File: src/rtl/tlc5941_receiver.sv
// Device-side model of one TLC5941 16-channel LED driver: serial shift-in,
// XLAT latching of grayscale / dot-correction data, and the 12-bit PWM engine.
// All interface pins are sampled on the system clock, so edges are detected
// from registered copies and acted on one cycle later.
module tlc5941_receiver #(
    parameter int unsigned EXPECT_GS_BITS = 192,
    parameter int unsigned EXPECT_DC_BITS = 96
) (
    input  logic        clock,
    input  logic        reset,
    input  logic        sclk,
    input  logic        sin,
    input  logic        xlat,
    input  logic        mode,
    input  logic        blank,
    input  logic        gsclk,
    output logic        sout,
    output logic [15:0] ch_on,
    input  logic [3:0]  rd_ch,
    output logic [11:0] rd_gs,
    output logic [5:0]  rd_dc,
    output logic [15:0] xlat_count,
    output logic        frame_error
);

    localparam logic [9:0] ExpGsBits = 10'(EXPECT_GS_BITS);
    localparam logic [9:0] ExpDcBits = 10'(EXPECT_DC_BITS);

    // Sampled pins and the previous samples used for edge detection
    logic sclk_q, sclk_prev_q, sin_q, xlat_q, xlat_prev_q;
    logic mode_q, blank_q, gsclk_q, gsclk_prev_q;

    logic [191:0] shift_q, shift_d;
    logic [191:0] gs_q, gs_d;         // channel n at [12n+11:12n]
    logic [95:0]  dc_q, dc_d;         // channel n at [6n+5:6n]
    logic [9:0]   bit_cnt_q, bit_cnt_d;
    logic [9:0]   bit_cnt_seen;       // count including an sclk edge in this cycle
    logic [11:0]  gs_cnt_q, gs_cnt_d;
    logic         sout_q, sout_d;
    logic [15:0]  ch_on_q, ch_on_d;
    logic [15:0]  xlat_count_q, xlat_count_d;
    logic         frame_error_q, frame_error_d;

    logic sclk_rise, xlat_rise, gsclk_rise;
    logic [7:0] gs_base;
    logic [6:0] dc_base;

    assign sclk_rise  = sclk_q & ~sclk_prev_q;
    assign xlat_rise  = xlat_q & ~xlat_prev_q;
    assign gsclk_rise = gsclk_q & ~gsclk_prev_q;

    // Register every interface pin once and keep the previous clock-like samples
    always_ff @(posedge clock) begin
        if (reset) begin
            sclk_q       <= 1'b0;
            sclk_prev_q  <= 1'b0;
            sin_q        <= 1'b0;
            xlat_q       <= 1'b0;
            xlat_prev_q  <= 1'b0;
            mode_q       <= 1'b0;
            blank_q      <= 1'b0;
            gsclk_q      <= 1'b0;
            gsclk_prev_q <= 1'b0;
        end else begin
            sclk_q       <= sclk;
            sclk_prev_q  <= sclk_q;
            sin_q        <= sin;
            xlat_q       <= xlat;
            xlat_prev_q  <= xlat_q;
            mode_q       <= mode;
            blank_q      <= blank;
            gsclk_q      <= gsclk;
            gsclk_prev_q <= gsclk_q;
        end
    end

    // Serial shift, bit counting and XLAT latching; the latch sees the post-shift value
    always_comb begin
        shift_d       = shift_q;
        gs_d          = gs_q;
        dc_d          = dc_q;
        xlat_count_d  = xlat_count_q;
        frame_error_d = frame_error_q;

        if (sclk_rise) begin
            shift_d = {shift_q[190:0], sin_q};
        end
        sout_d = mode_q ? shift_d[95] : shift_d[191];

        bit_cnt_seen = bit_cnt_q;
        if (sclk_rise && bit_cnt_q != 10'h3ff) begin
            bit_cnt_seen = bit_cnt_q + 10'd1;
        end
        bit_cnt_d = xlat_rise ? 10'd0 : bit_cnt_seen;

        if (xlat_rise) begin
            xlat_count_d = xlat_count_q + 16'd1;
            if (mode_q) begin
                dc_d = shift_d[95:0];
                if (bit_cnt_seen != ExpDcBits) frame_error_d = 1'b1;
            end else begin
                gs_d = shift_d;
                if (bit_cnt_seen != ExpGsBits) frame_error_d = 1'b1;
            end
        end
    end

    // PWM counter and per-channel compare; blank forces everything off
    always_comb begin
        gs_cnt_d = gs_cnt_q;
        ch_on_d  = 16'h0000;
        if (blank_q) begin
            gs_cnt_d = 12'd0;
        end else begin
            if (gsclk_rise && gs_cnt_q != 12'hfff) begin
                gs_cnt_d = gs_cnt_q + 12'd1;
            end
            for (int n = 0; n < 16; n++) begin
                ch_on_d[n] = (gs_cnt_q < gs_q[12*n +: 12]);
            end
        end
    end

    // Datapath state
    always_ff @(posedge clock) begin
        if (reset) begin
            shift_q       <= '0;
            gs_q          <= '0;
            dc_q          <= '0;
            bit_cnt_q     <= '0;
            gs_cnt_q      <= '0;
            sout_q        <= 1'b0;
            ch_on_q       <= '0;
            xlat_count_q  <= '0;
            frame_error_q <= 1'b0;
        end else begin
            shift_q       <= shift_d;
            gs_q          <= gs_d;
            dc_q          <= dc_d;
            bit_cnt_q     <= bit_cnt_d;
            gs_cnt_q      <= gs_cnt_d;
            sout_q        <= sout_d;
            ch_on_q       <= ch_on_d;
            xlat_count_q  <= xlat_count_d;
            frame_error_q <= frame_error_d;
        end
    end

    // Readback: base = 12*rd_ch and 6*rd_ch built from shifts
    assign gs_base = {1'b0, rd_ch, 3'b000} + {2'b00, rd_ch, 2'b00};
    assign dc_base = {1'b0, rd_ch, 2'b00} + {2'b00, rd_ch, 1'b0};

    assign rd_gs       = gs_q[gs_base +: 12];
    assign rd_dc       = dc_q[dc_base +: 6];
    assign sout        = sout_q;
    assign ch_on       = ch_on_q;
    assign xlat_count  = xlat_count_q;
    assign frame_error = frame_error_q;

endmodule
File: config.mk
export PLATFORM = ihp-sg13g2
export DESIGN_NAME = tlc5941_receiver
export DESIGN_NICKNAME = d
export VERILOG_FILES = /design/src/rtl/tlc5941_receiver.sv
export SDC_FILE = /design/constraint.sdc
export NUM_CORES = 1
export LEC_CHECK = 0
export BUFFER_PORTS_ARGS = -buffer_cell sg13g2_buf_2
export CAP_MARGIN = 20
export CORE_MARGIN = 22
export CORE_UTILIZATION = 30
export DETAILED_ROUTE_END_ITERATION = 10
export PLACE_DENSITY = 0.49
export SLEW_MARGIN = 25
export SYNTH_ARGS = -nofsm -noshare
export SYNTH_HDL_FRONTEND = slang
export SYNTH_SLANG_ARGS = --single-unit
File: constraint.sdc
create_clock -name clock -period 1.4 [get_ports clock]
set_input_delay 0 -clock clock [delete_from_list [all_inputs] [get_ports clock]]
set_output_delay 0 -clock clock [all_outputs]
set_load 0.02 [all_outputs]
**Word-level counts from Yosys, hierarchy flattened**

Index checks and enable logic that the tools add are counted.

- Add/subtract/negate cells: 5
- Order comparisons: 16
- Equal/unequal tests: 5
- Shifts and indexed selects: 2
- Multiplexer cells: 6
- Bitwise gates (word level): 7
- Reductions and logical operators: 8

Operator list:

| kind | number |
|---|---|
| less-than comparator 12 bit | 16 |
| 2-to-1 mux 192 bit | 1 |
| indexed part select 192 x 9 -> 12 bit | 1 |
| indexed part select 96 x 8 -> 6 bit | 1 |
| adder 16 x 1 -> 16 bit (second input constant) | 1 |
| adder 12 x 1 -> 12 bit (second input constant) | 1 |
| != test 12 bit (second input constant) | 1 |
| adder 10 x 1 -> 10 bit (second input constant) | 1 |
| 2-to-1 mux 10 bit | 1 |
| != test 10 bit (second input constant) | 1 |
| != test 10 x 7 -> 1 bit (second input constant) | 1 |
| != test 10 x 8 -> 1 bit (second input constant) | 1 |
| adder 7 x 6 -> 8 bit | 1 |
| adder 6 x 5 -> 7 bit | 1 |
| 2-to-1 mux 1 bit | 4 |
| NOT 1 bit | 4 |
| AND reduction 2 bit | 2 |
| OR reduction 2 bit | 2 |
| AND 1 bit | 3 |
| AND reduction 3 bit | 1 |
| logical AND 1 bit | 2 |
| != test 2 x 1 -> 1 bit (second input constant) | 1 |
| nonzero test 2 bit | 1 |

- Register bits: 545
- Word-level logic and storage cells: 67

**Logic depth before layout (Yosys ltp)**

Gate-level depths: netlist of the first run.

- Depth after elaboration: 7
- Depth in mapped cells: 13

**Worst setup path before layout of the first run**

No wires, ideal clock.

- Path kind: reg-to-reg
- Start point: register xlat_count_q[0] (netlist: xlat_count[0])
- End point: register xlat_count_q[15] (netlist: xlat_count[15])
- Data arrival time: 1133 ps
- Data required time: 1278 ps
- Slack: 144 ps
- Cell stages (with the launch flop): 8
- Path buffers: 0
- Clock period less this slack: 1256 ps
- Path through: dfrbpq_1 > and2_1 > and4_1 > nand2_2 > nor4_2 > nand3_1 > xor2_1 > nor2_1

- Cells in the longest elaborated chain, start to end: 1

RTL lines:

| what | RTL line | text |
|---|---|---|
| start, declared | 41 | `logic [15:0] xlat_count_q, xlat_count_d;` |
| start signal, assigned | 144 | `xlat_count_q <= xlat_count_d;` |
| adder 16 x 1 -> 16 bit | 97 | `xlat_count_d = xlat_count_q + 16'd1;` |

Every way passes these cells.
A chain may end at the register's enable or synchronous reset.

**Worst setup path after layout of the first run**

- Start point: register gs_q[34]
- End point: output port rd_gs[10]

- Cells in the longest elaborated chain, start to end: 1

RTL lines:

| what | RTL line | text |
|---|---|---|
| start, declared | 34 | `logic [191:0] gs_q, gs_d;` |
| start signal, assigned | 138 | `gs_q <= gs_d;` |
| indexed part select 192 x 9 -> 12 bit | 153 | `assign rd_gs = gs_q[gs_base +: 12];` |
| end, declared | 20 | `output logic [11:0] rd_gs,` |

Every way passes these cells.

==> results of run 1 <==
power by group:
part	total, W	switching (W)	internal [W]
clock network	0.0152	0.00506	0.0102
logic	0.00447	0.00233	0.00214
registers	0.0223	0.000527	0.0218
what timing repair did:
item / CTS / global route
pin swaps: 54 / 78
hold buffers: 7 / 0
endpoints found under the hold margin: 7 / 0
setup buffers: 32 / 34
gates resized for setup: 166 / 126
cloned: 0 / 0
endpoints found under the setup margin: 46 / 123
per-layer routing:
metal,routed length [um],up-vias,track usage (%)
Metal4,7870,45,0.359
Metal3,81800,921,15.8
Metal1,-,14700,-
Metal2,79000,13300,19.8
Metal5,1500,-,0.231
synth_stat cells (all sizes together):
cell type    n  area [um^2]
a21oi      125         1160
nor3       330         3020
tiehi        1         7.26
mux2       270         4900
or3          9          114
o21ai      173         1570
nor2       735         5340
a22oi       69          749
nand4       20          218
nand3       47          426
nor4        15          185
nand2      136          998
and4         7          102
mux4        91         3470
or2         13          118
and3         8          102
a221oi      63          914
dfrbpq     545        26700
xnor2       24          348
nor2b      288         2620
buf        446         4290
a21o        31          394
nand3b       8          102
and2        46          417
or4          2         29.0
inv         74          414
xor2        18          261
nand2b     112         1020
logic make-up (layout without fill, tap and decap cells):
family                    Yosys count  in the layout  share of synthesized area, %
xor gates and xnor gates           42             42                          1.02
AOI/OAI and AO/OA                 461            461                          7.97
other                               1            545                        0.0121
muxes                             361            361                          14.0
DFF                               545            545                          44.5
buffers and inverters             520           1062                          7.84
and+or+nand+nor                  1776           1776                          24.7
path summary, 6_finish.rpt:
| kind | depth (start not counted) | slack (ns) | to |
|---|---|---|---|
| max | 8 | -0.41 | rd_gs[10] |
| min | 3 | 0.19 | gsclk_q |
| max reg2reg | 9 | -0.03 | ch_on[2] |
| min reg2reg | 1 | 0.27 | xlat_prev_q |
per-stage QoR:
step                setup WS [ns]  total power (W)  hold WS [ns]  setup TNS (ns)
detailed placement         -0.441           0.0266         0.159           -5.40
global placement           -0.501           0.0266         0.157           -4.52
CTS                        -0.507           0.0421        0.0879           -4.88
global route               -0.647           0.0432        0.0936           -7.15
finish                     -0.406           0.0420         0.190           -3.81
floorplan                   0.144           0.0249        0.0901               0
worst min-delay path, cell delays in order:
cell	delay (ns)
dlygate4sd3_1	0.36
buf_2	0.07
nor2b_1	0.06
area by class of cell:
| type | instances | area [um^2] | share of cell area [%] |
|---|---|---|---|
| clock inverters | 1 | 5.44 | 0.00734 |
| tie cells | 545 | 3960 | 5.33 |
| flip-flops and latches | 545 | 26900 | 36.3 |
| clock buffers | 98 | 4450 | 5.99 |
| multi-input cells | 2640 | 28900 | 38.9 |
| repair buffers | 889 | 9560 | 12.9 |
| inverters | 74 | 454 | 0.611 |
registers in the layout (all words and copies together) (netlist names), 10 cells and up:
name	flops
bit_cnt_q	10
ch_on	16
dc_q	96
gs_cnt_q	12
gs_q	192
shift_q	192
xlat_count	16
==> results.yml, run 1 <==
outcome:
  outcome: "complete, but fails checks"
  violations: "max-fanout violations, negative setup slack"
yosys:
  avgSynthCellArea_um2: 16.2
  ys_types: 41
  synth_cells: 3706
  ys_seq_elements: 545
  synth.cell_area_um2: 60000
  seq_area_frac_synth_pct: 44.5
  ys.warnings.count: 1
timing:
  rsz0062_at_grt: "yes"
  fin_crit_sh_pct: 129
  drv_fanout: 1
  finClkSkew_ns: 0.0292
  setup_viol: 19
  relSlewSlack_pct: 81.5
  tightest_slew_ns: 0.464
  hold_viol: 0
  max_freq_mhz: 554
  slew_viol_final: 0
  finalWorstSetupSlack_ns: -0.406
  period_minus_slack_ns: 1.81
cts:
  numCtsBuffers: 86
  cts_max_path_buffers: 3
  cts_tree: "done"
  h-tree-depth: 4
  clk_pin_slew_worst_paths_ns: 0.03
  cts.sinks: 545
  clock_latency_ns: 0.37
  cts-root-buf: "buf_16"
critical_path:
  critical_path.top_delay_family: "compound AO/OA/AOI/OAI gates"
  r2r_start: "gs_q[34]"
  crit_required_ns: 1.40
  cp_slowest_cell: "a221oi_1"
  cp_slowest_stage_delay_ns: 0.43
  worst-path-buf-inv: 2
  path_cells: "nor2b_2 -> a21oi_2 -> a221oi_1 -> a21o_1 -> o21ai_1 -> a221oi_1 -> buf_2 -> buf_8"
  worstSetupEndpointType: "output pin"
  crit_fanout: 2
  worst-setup-path-type: "reg -> out"
  start_kind: "flip-flop"
  worstSetupStartpoint: "gs_q[34]"
  path_common_cell: "a221oi_1"
  crit_arrival_ns: 1.81
grt:
  grt_pass1_vias: 29700
  track_usage_pct: 8.96
  grt_first_pass_wirelength_um: 242000
  grt_max_degree: 17
  overflow: 0
  antenna_found_initial: 0
job:
  drv_cap: 0
routing:
  initialDrtViolationCount: 1656
  firstDrtPassIters: 5
  post_drt_wl_per_cell_um: 35.5
  ant_nets: 0
  drc: 0
  routed_wl_um: 170000
  num_vias: 29000
  viasPerCell: 6.05
layout:
  final_cell_mix: "nor2_1 (727), tiehi (545), buf_1 (490), dfrbpq_1 (424), nor3_1 (324)"
  area_delta_synth_final_pct: 23.7
  fin_cells: 4792
  fin_nets: 4793
  fin_area_um2: 74200
  final_common_cell: "nor2_1"
  final_core_util_pct: 37.2
  fillers: 12700
  drive_gt1_share_pct: 14.8
  diodes: 0
power_and_ir_drop:
  irDropWorstVdd_uv: 17900
  power_density_nw_per_um2: 566
  leakage_nw: 8230
placement:
  dp.cells: 4636
  dp_hpwl_um: 139000
  placement.cell_area_um2: 68100
  io_buffer_count: 63
  gp_congestion: 0.565
floorplanning:
  pin_count: 64
  die_x_um: 491
  nWellTaps: 0
  initial_core_util_pct: 30.1
  placementRows: 118
  core_area_um2: 199000
  dieArea_um2: 241000
  die_h_um: 491
hold_path:
  hp-class: "in -> reg"
  hp-start: "gsclk"
(Power assumes the default switching activity.)
==> inputs of run 2 (changes only) <==
--- a/config.mk
+++ b/config.mk
@@ -7,10 +7,12 @@
 export LEC_CHECK = 0
 export BUFFER_PORTS_ARGS = -buffer_cell sg13g2_buf_2
 export CAP_MARGIN = 20
+export CELL_PAD_IN_SITES_DETAIL_PLACEMENT = 1
+export CELL_PAD_IN_SITES_GLOBAL_PLACEMENT = 1
 export CORE_MARGIN = 22
-export CORE_UTILIZATION = 30
+export CORE_UTILIZATION = 41
 export DETAILED_ROUTE_END_ITERATION = 10
-export PLACE_DENSITY = 0.49
+export PLACE_DENSITY = 0.72
 export SLEW_MARGIN = 25
 export SYNTH_ARGS = -nofsm -noshare
 export SYNTH_HDL_FRONTEND = slang
==> results.yml, run 2 (synthesis gave the netlist of run 1 again) <==
outcome:
  outcome: "complete, but fails checks"
  violations: "max-fanout violations, negative setup slack"
hold_path:
  whs_path_depth: 3
  hp-class: "in -> reg"
  hold_end: "xlat_q"
  hp-start: "xlat"
timing:
  period_minus_slack_ns: 1.70
  finalWorstSetupSlack_ns: -0.305
  max_freq_mhz: 587
  finClkSkew_ns: 0.0256
  fin_crit_sh_pct: 122
  slew_viol_final: 0
  rsz0062_at_grt: "yes"
  hold_viol: 0
  drv_fanout: 1
  setup_viol: 18
  fin_tns_setup_ns: -2.85
  tightest_slew_ns: 0.387
  relSlewSlack_pct: 84.6
routing:
  routed_wl_um: 166000
  post_drt_wl_per_cell_um: 34.9
  initialDrtViolationCount: 1880
  num_vias: 29400
  drc: 0
  ant_nets: 0
  viasPerCell: 6.20
  firstDrtPassIters: 4
floorplanning:
  dieArea_um2: 182000
  die_h_um: 426
  pin_count: 64
  die_x_um: 426
  initial_core_util_pct: 41.5
  core_area_um2: 144000
  nWellTaps: 0
  placementRows: 100
cts:
  numCtsBuffers: 86
  cts-root-buf: "buf_16"
  clk_pin_slew_worst_paths_ns: 0.02
  clock_latency_ns: 0.36
  cts_max_path_buffers: 3
  h-tree-depth: 4
  cts.sinks: 545
  cts_tree: "done"
critical_path:
  crit_arrival_ns: 1.70
  reg2reg_depth: 9
  r2r_start: "gs_cnt_q[2]"
  crit_fanout: 8
  start_kind: "input port"
  worstSetupEndpointType: "output pin"
  reg2reg_to: "gs_cnt_q[10]"
  worst-setup-path-type: "in -> out"
  reg2reg_slack_ns: 0.01
  crit_required_ns: 1.40
placement:
  gp_congestion: 0.552
  dp_hpwl_um: 134000
  dp.cells: 4573
  place_ws_ns: -0.357
  io_buffer_count: 63
grt:
  track_usage_pct: 11.5
  overflow: 0
  grt_max_degree: 17
  grt_first_pass_wirelength_um: 240000
  antenna_found_initial: 0
  grt_pass1_vias: 30300
power_and_ir_drop:
  power_density_nw_per_um2: 567
  leakage_nw: 4420
  irDropWorstVdd_uv: 22900
layout:
  area_delta_synth_final_pct: 23.1
  reg_top3: "gs_q x192, shift_q x192, dc_q x96"
  fin_cells: 4745
  diodes: 0
  final_core_util_pct: 51.1
  final_common_cell: "nor2_1"
  drive_gt1_share_pct: 14.5
  fin_nets: 4746
  final_cell_mix: "nor2_1 (729), tiehi (545), buf_1 (454), dfrbpq_1 (422), nor3_1 (327)"
job:
  drv_cap: 0
[run 2: timing repair]
| item | in CTS | in global routing |
|---|---|---|
| setup endpoints to repair | 33 | 51 |
| pin swaps | 44 | 55 |
| endpoints found under the hold margin | 15 | 0 |
| setup buffers | 28 | 43 |
| hold buffers | 7 | 0 |
| cloned | 0 | 0 |
| gates resized for setup | 163 | 105 |
[run 2: how the worst max path moves through the flow]
| stage | start | slack (ns) | to | cells after the start |
|---|---|---|---|---|
| 2_1_floorplan | xlat_count[0] | 0.14 | xlat_count[15] | 7 |
| 3_3_place_gp | rd_ch[0] | -0.28 | rd_dc[5] | 14 |
| 3_5_place_dp | rd_ch[1] | -0.36 | rd_dc[5] | 14 |
| 4_1_cts | gs_q[81] | -0.32 | rd_gs[1] | 9 |
| 5_1_grt | gs_q[145] | -0.47 | rd_gs[1] | 7 |
| 6_report | rd_ch[0] | -0.30 | rd_dc[5] | 14 |
[run 2: per-layer routing]
metal	global-route usage, %	routed length, um
Metal5	0.0686	340
Metal4	0.499	7990
Metal3	19.4	76000
Metal2	26.9	81500
[run 2: power breakdown]
part | total, W | switching [W] | internal, W
sequential | 0.0223 | 0.000494 | 0.0218
clock | 0.0152 | 0.00500 | 0.0102
combinational | 0.00444 | 0.00231 | 0.00213
total | 0.0419 | 0.00780 | 0.0341
[run 2: final cells by class]
type	count	area, um^2
inverters	74	448
tie cells	545	3960
fillers	9681	70600
repair buffers	842	9210
multi-input cells	2640	28800
flip-flops and latches	545	26900
clock buffers	98	4450
clock inverters	1	5.44
[run 2: through the flow]
step / hold WS (ns) / total power [W] / instance area [um^2]
after floorplan: 0.0901 / 0.0249 / 63900
after global placement: 0.154 / 0.0264 / 67700
after detailed placement: 0.157 / 0.0265 / 67700
after CTS: 0.0903 / 0.0418 / 73000
after global routing: 0.0503 / 0.0429 / 73800
final: 0.185 / 0.0419 / 73800
[run 2: critical path: stages]
cell and delay [ns]:
buf_4 0.09, buf_1 0.14, buf_8 0.12, nor2b_2 0.14
buf_4 0.16, buf_1 0.12, nand3_1 0.11, nand4_1 0.08
o21ai_1 0.09, nand2_1 0.06, nand2_1 0.05, a221oi_1 0.30
buf_2 0.17, buf_8 0.08
==> inputs of run 3 (changes only) <==
--- a/config.mk
+++ b/config.mk
@@ -7,12 +7,10 @@
 export LEC_CHECK = 0
 export BUFFER_PORTS_ARGS = -buffer_cell sg13g2_buf_2
 export CAP_MARGIN = 20
-export CELL_PAD_IN_SITES_DETAIL_PLACEMENT = 1
-export CELL_PAD_IN_SITES_GLOBAL_PLACEMENT = 1
 export CORE_MARGIN = 22
 export CORE_UTILIZATION = 41
 export DETAILED_ROUTE_END_ITERATION = 10
-export PLACE_DENSITY = 0.72
+export PLACE_DENSITY = 0.61
 export SLEW_MARGIN = 25
 export SYNTH_ARGS = -nofsm -noshare
 export SYNTH_HDL_FRONTEND = slang
==> results.yml, run 3 (synthesis gave the netlist of run 1 again) <==
layout:
  drive_gt1_share_pct: 13.7
  fin_cells: 4820
  fin_nets: 4821
  fillers: 8205
  final_common_cell: "nor2_1"
  final_core_util_pct: 51.4
  fin_area_um2: 74300
  reg_top3: "gs_q x192, shift_q x192, dc_q x96"
  final_cell_mix: "nor2_1 (725), tiehi (545), buf_1 (510), dfrbpq_1 (456), nor3_1 (327)"
  diodes: 0
  area_delta_synth_final_pct: 23.9
routing:
  post_drt_wl_per_cell_um: 33.0
  viasPerCell: 6.17
  firstDrtPassIters: 5
  drc: 0
  wl_metal3_um: 73900
  wl_metal4_um: 12000
  initialDrtViolationCount: 2255
  num_vias: 29700
  routed_wl_um: 159000
  wl_metal2_um: 72300
  ant_nets: 0
cts:
  cts-root-buf: "buf_16"
  cts.sinks: 545
  cts_max_path_buffers: 3
  clock_latency_ns: 0.37
  h-tree-depth: 4
  numCtsBuffers: 86
  clk_pin_slew_worst_paths_ns: 0.02
  cts_tree: "done"
outcome:
  violations: "max-fanout violations, negative setup slack"
  outcome: "complete, but fails checks"
critical_path:
  crit_required_ns: 1.64
  critical_path.top_delay_family: "buffers and inverters"
  crit_fanout: 5
  worstSetupEndpointType: "flip-flop"
  cp_slowest_cell: "dfrbpq_2"
  path_cells: "buf_1 -> buf_1 -> buf_1 -> buf_1 -> buf_1 -> buf_1 -> buf_1 -> buf_1 -> buf_1 -> buf_1 -> buf_1 -> buf_1 -> buf_1 -> buf_1 -> buf_1 -> buf_1 -> buf_1 -> buf_1 -> buf_1 -> buf_1 -> nor2_1 -> nor3_1"
  worst-path-buf-inv: 20
  start_kind: "flip-flop"
  cp_slowest_stage_delay_ns: 0.24
  crit_arrival_ns: 2.20
  worst-setup-path-type: "reg -> reg"
  path_common_cell: "buf_1"
timing:
  rsz0062_at_grt: "yes"
  finalWorstSetupSlack_ns: -0.561
  relSlewSlack_pct: 81.8
  period_minus_slack_ns: 1.96
  finClkSkew_ns: 0.0471
  setup_viol: 33
  fin_tns_setup_ns: -4.70
  tightest_slew_ns: 0.456
  drv_fanout: 1
  slew_viol_final: 0
  fin_crit_sh_pct: 140
  max_freq_mhz: 510
  hold_viol: 0
floorplanning:
  pin_count: 64
  core_area_um2: 144000
  nWellTaps: 0
  die_x_um: 426
  initial_core_util_pct: 41.5
  dieArea_um2: 182000
  placementRows: 100
  die_h_um: 426
power_and_ir_drop:
  irDropWorstVdd_uv: 10000
  leakage_nw: 4830
  fin_total_pwr_w: 0.0418
  power_density_nw_per_um2: 563
grt:
  grt_first_pass_wirelength_um: 229000
  antenna_found_initial: 0
  overflow: 0
  grt_max_degree: 17
  grt_pass1_vias: 29400
  track_usage_pct: 11.1
placement:
  gp_congestion: 0.578
  io_buffer_count: 63
  dp.cells: 4617
  dp_hpwl_um: 127000
  placement.cell_area_um2: 67800
hold_path:
  hp-class: "in -> reg"
job:
  drv_cap: 0
[run 3: changes by cell type in the layout (fill, tap and decap cells not counted), sizes merged]
cell,before,now
buf,933,1008
[run 3: area by class of cell]
class | instances | area [um^2] | share of cell area [%]
clock buffer | 98 | 4450 | 5.98
clock inverter | 1 | 5.44 | 0.00733
inverter | 74 | 439 | 0.591
multi-input combinational | 2640 | 28800 | 38.7
sequential | 545 | 26900 | 36.2
tie | 545 | 3960 | 5.32
timing repair buffer | 917 | 9810 | 13.2
[run 3: stage by stage]
step	hold slack, ns	setup WS (ns)
after floorplan	0.0901	0.144
after global placement	0.154	-0.505
after detailed placement	0.155	-0.540
after CTS	0.0980	-0.438
after global routing	0.0893	-0.656
final	0.201	-0.561
[run 3: worst reg2reg max path: cells and delay by family, from the launching register on]
family / cells / stage delay (ns)
simple gates: 2 / 0.12
flops: 1 / 0.24
buf+inv: 20 / 1.48
[run 3: final timing paths]
| kind | startpoint | to | slack (ns) | cells past startpoint |
|---|---|---|---|---|
| max | gs_q[38] | gs_q[38] | -0.56 | 22 |
| min | sclk | sclk_q | 0.20 | 3 |
| max reg2reg | gs_q[38] | gs_q[38] | -0.56 | 22 |
| min reg2reg | xlat_q | xlat_prev_q | 0.27 | 1 |
[run 3: timing repair]
action / CTS / global route
setup endpoints to repair: 64 / 58
gates resized for setup: 152 / 102
hold endpoints to repair: 8 / 0
setup buffers: 53 / 83
hold buffers: 7 / 0
pin swaps: 58 / 69
[run 3: power breakdown]
group | internal, W | total, W | switching, W
registers | 0.0218 | 0.0222 | 0.000454
clock network | 0.0102 | 0.0151 | 0.00497
logic | 0.00215 | 0.00446 | 0.00231
total | 0.0341 | 0.0418 | 0.00773
[run 3: metal layers]
layer,GRT usage [%],part of all wire (%)
Metal3,18.8,47
Metal4,1.05,7.6
Metal2,24.8,45
Metal5,0.0945,0.44
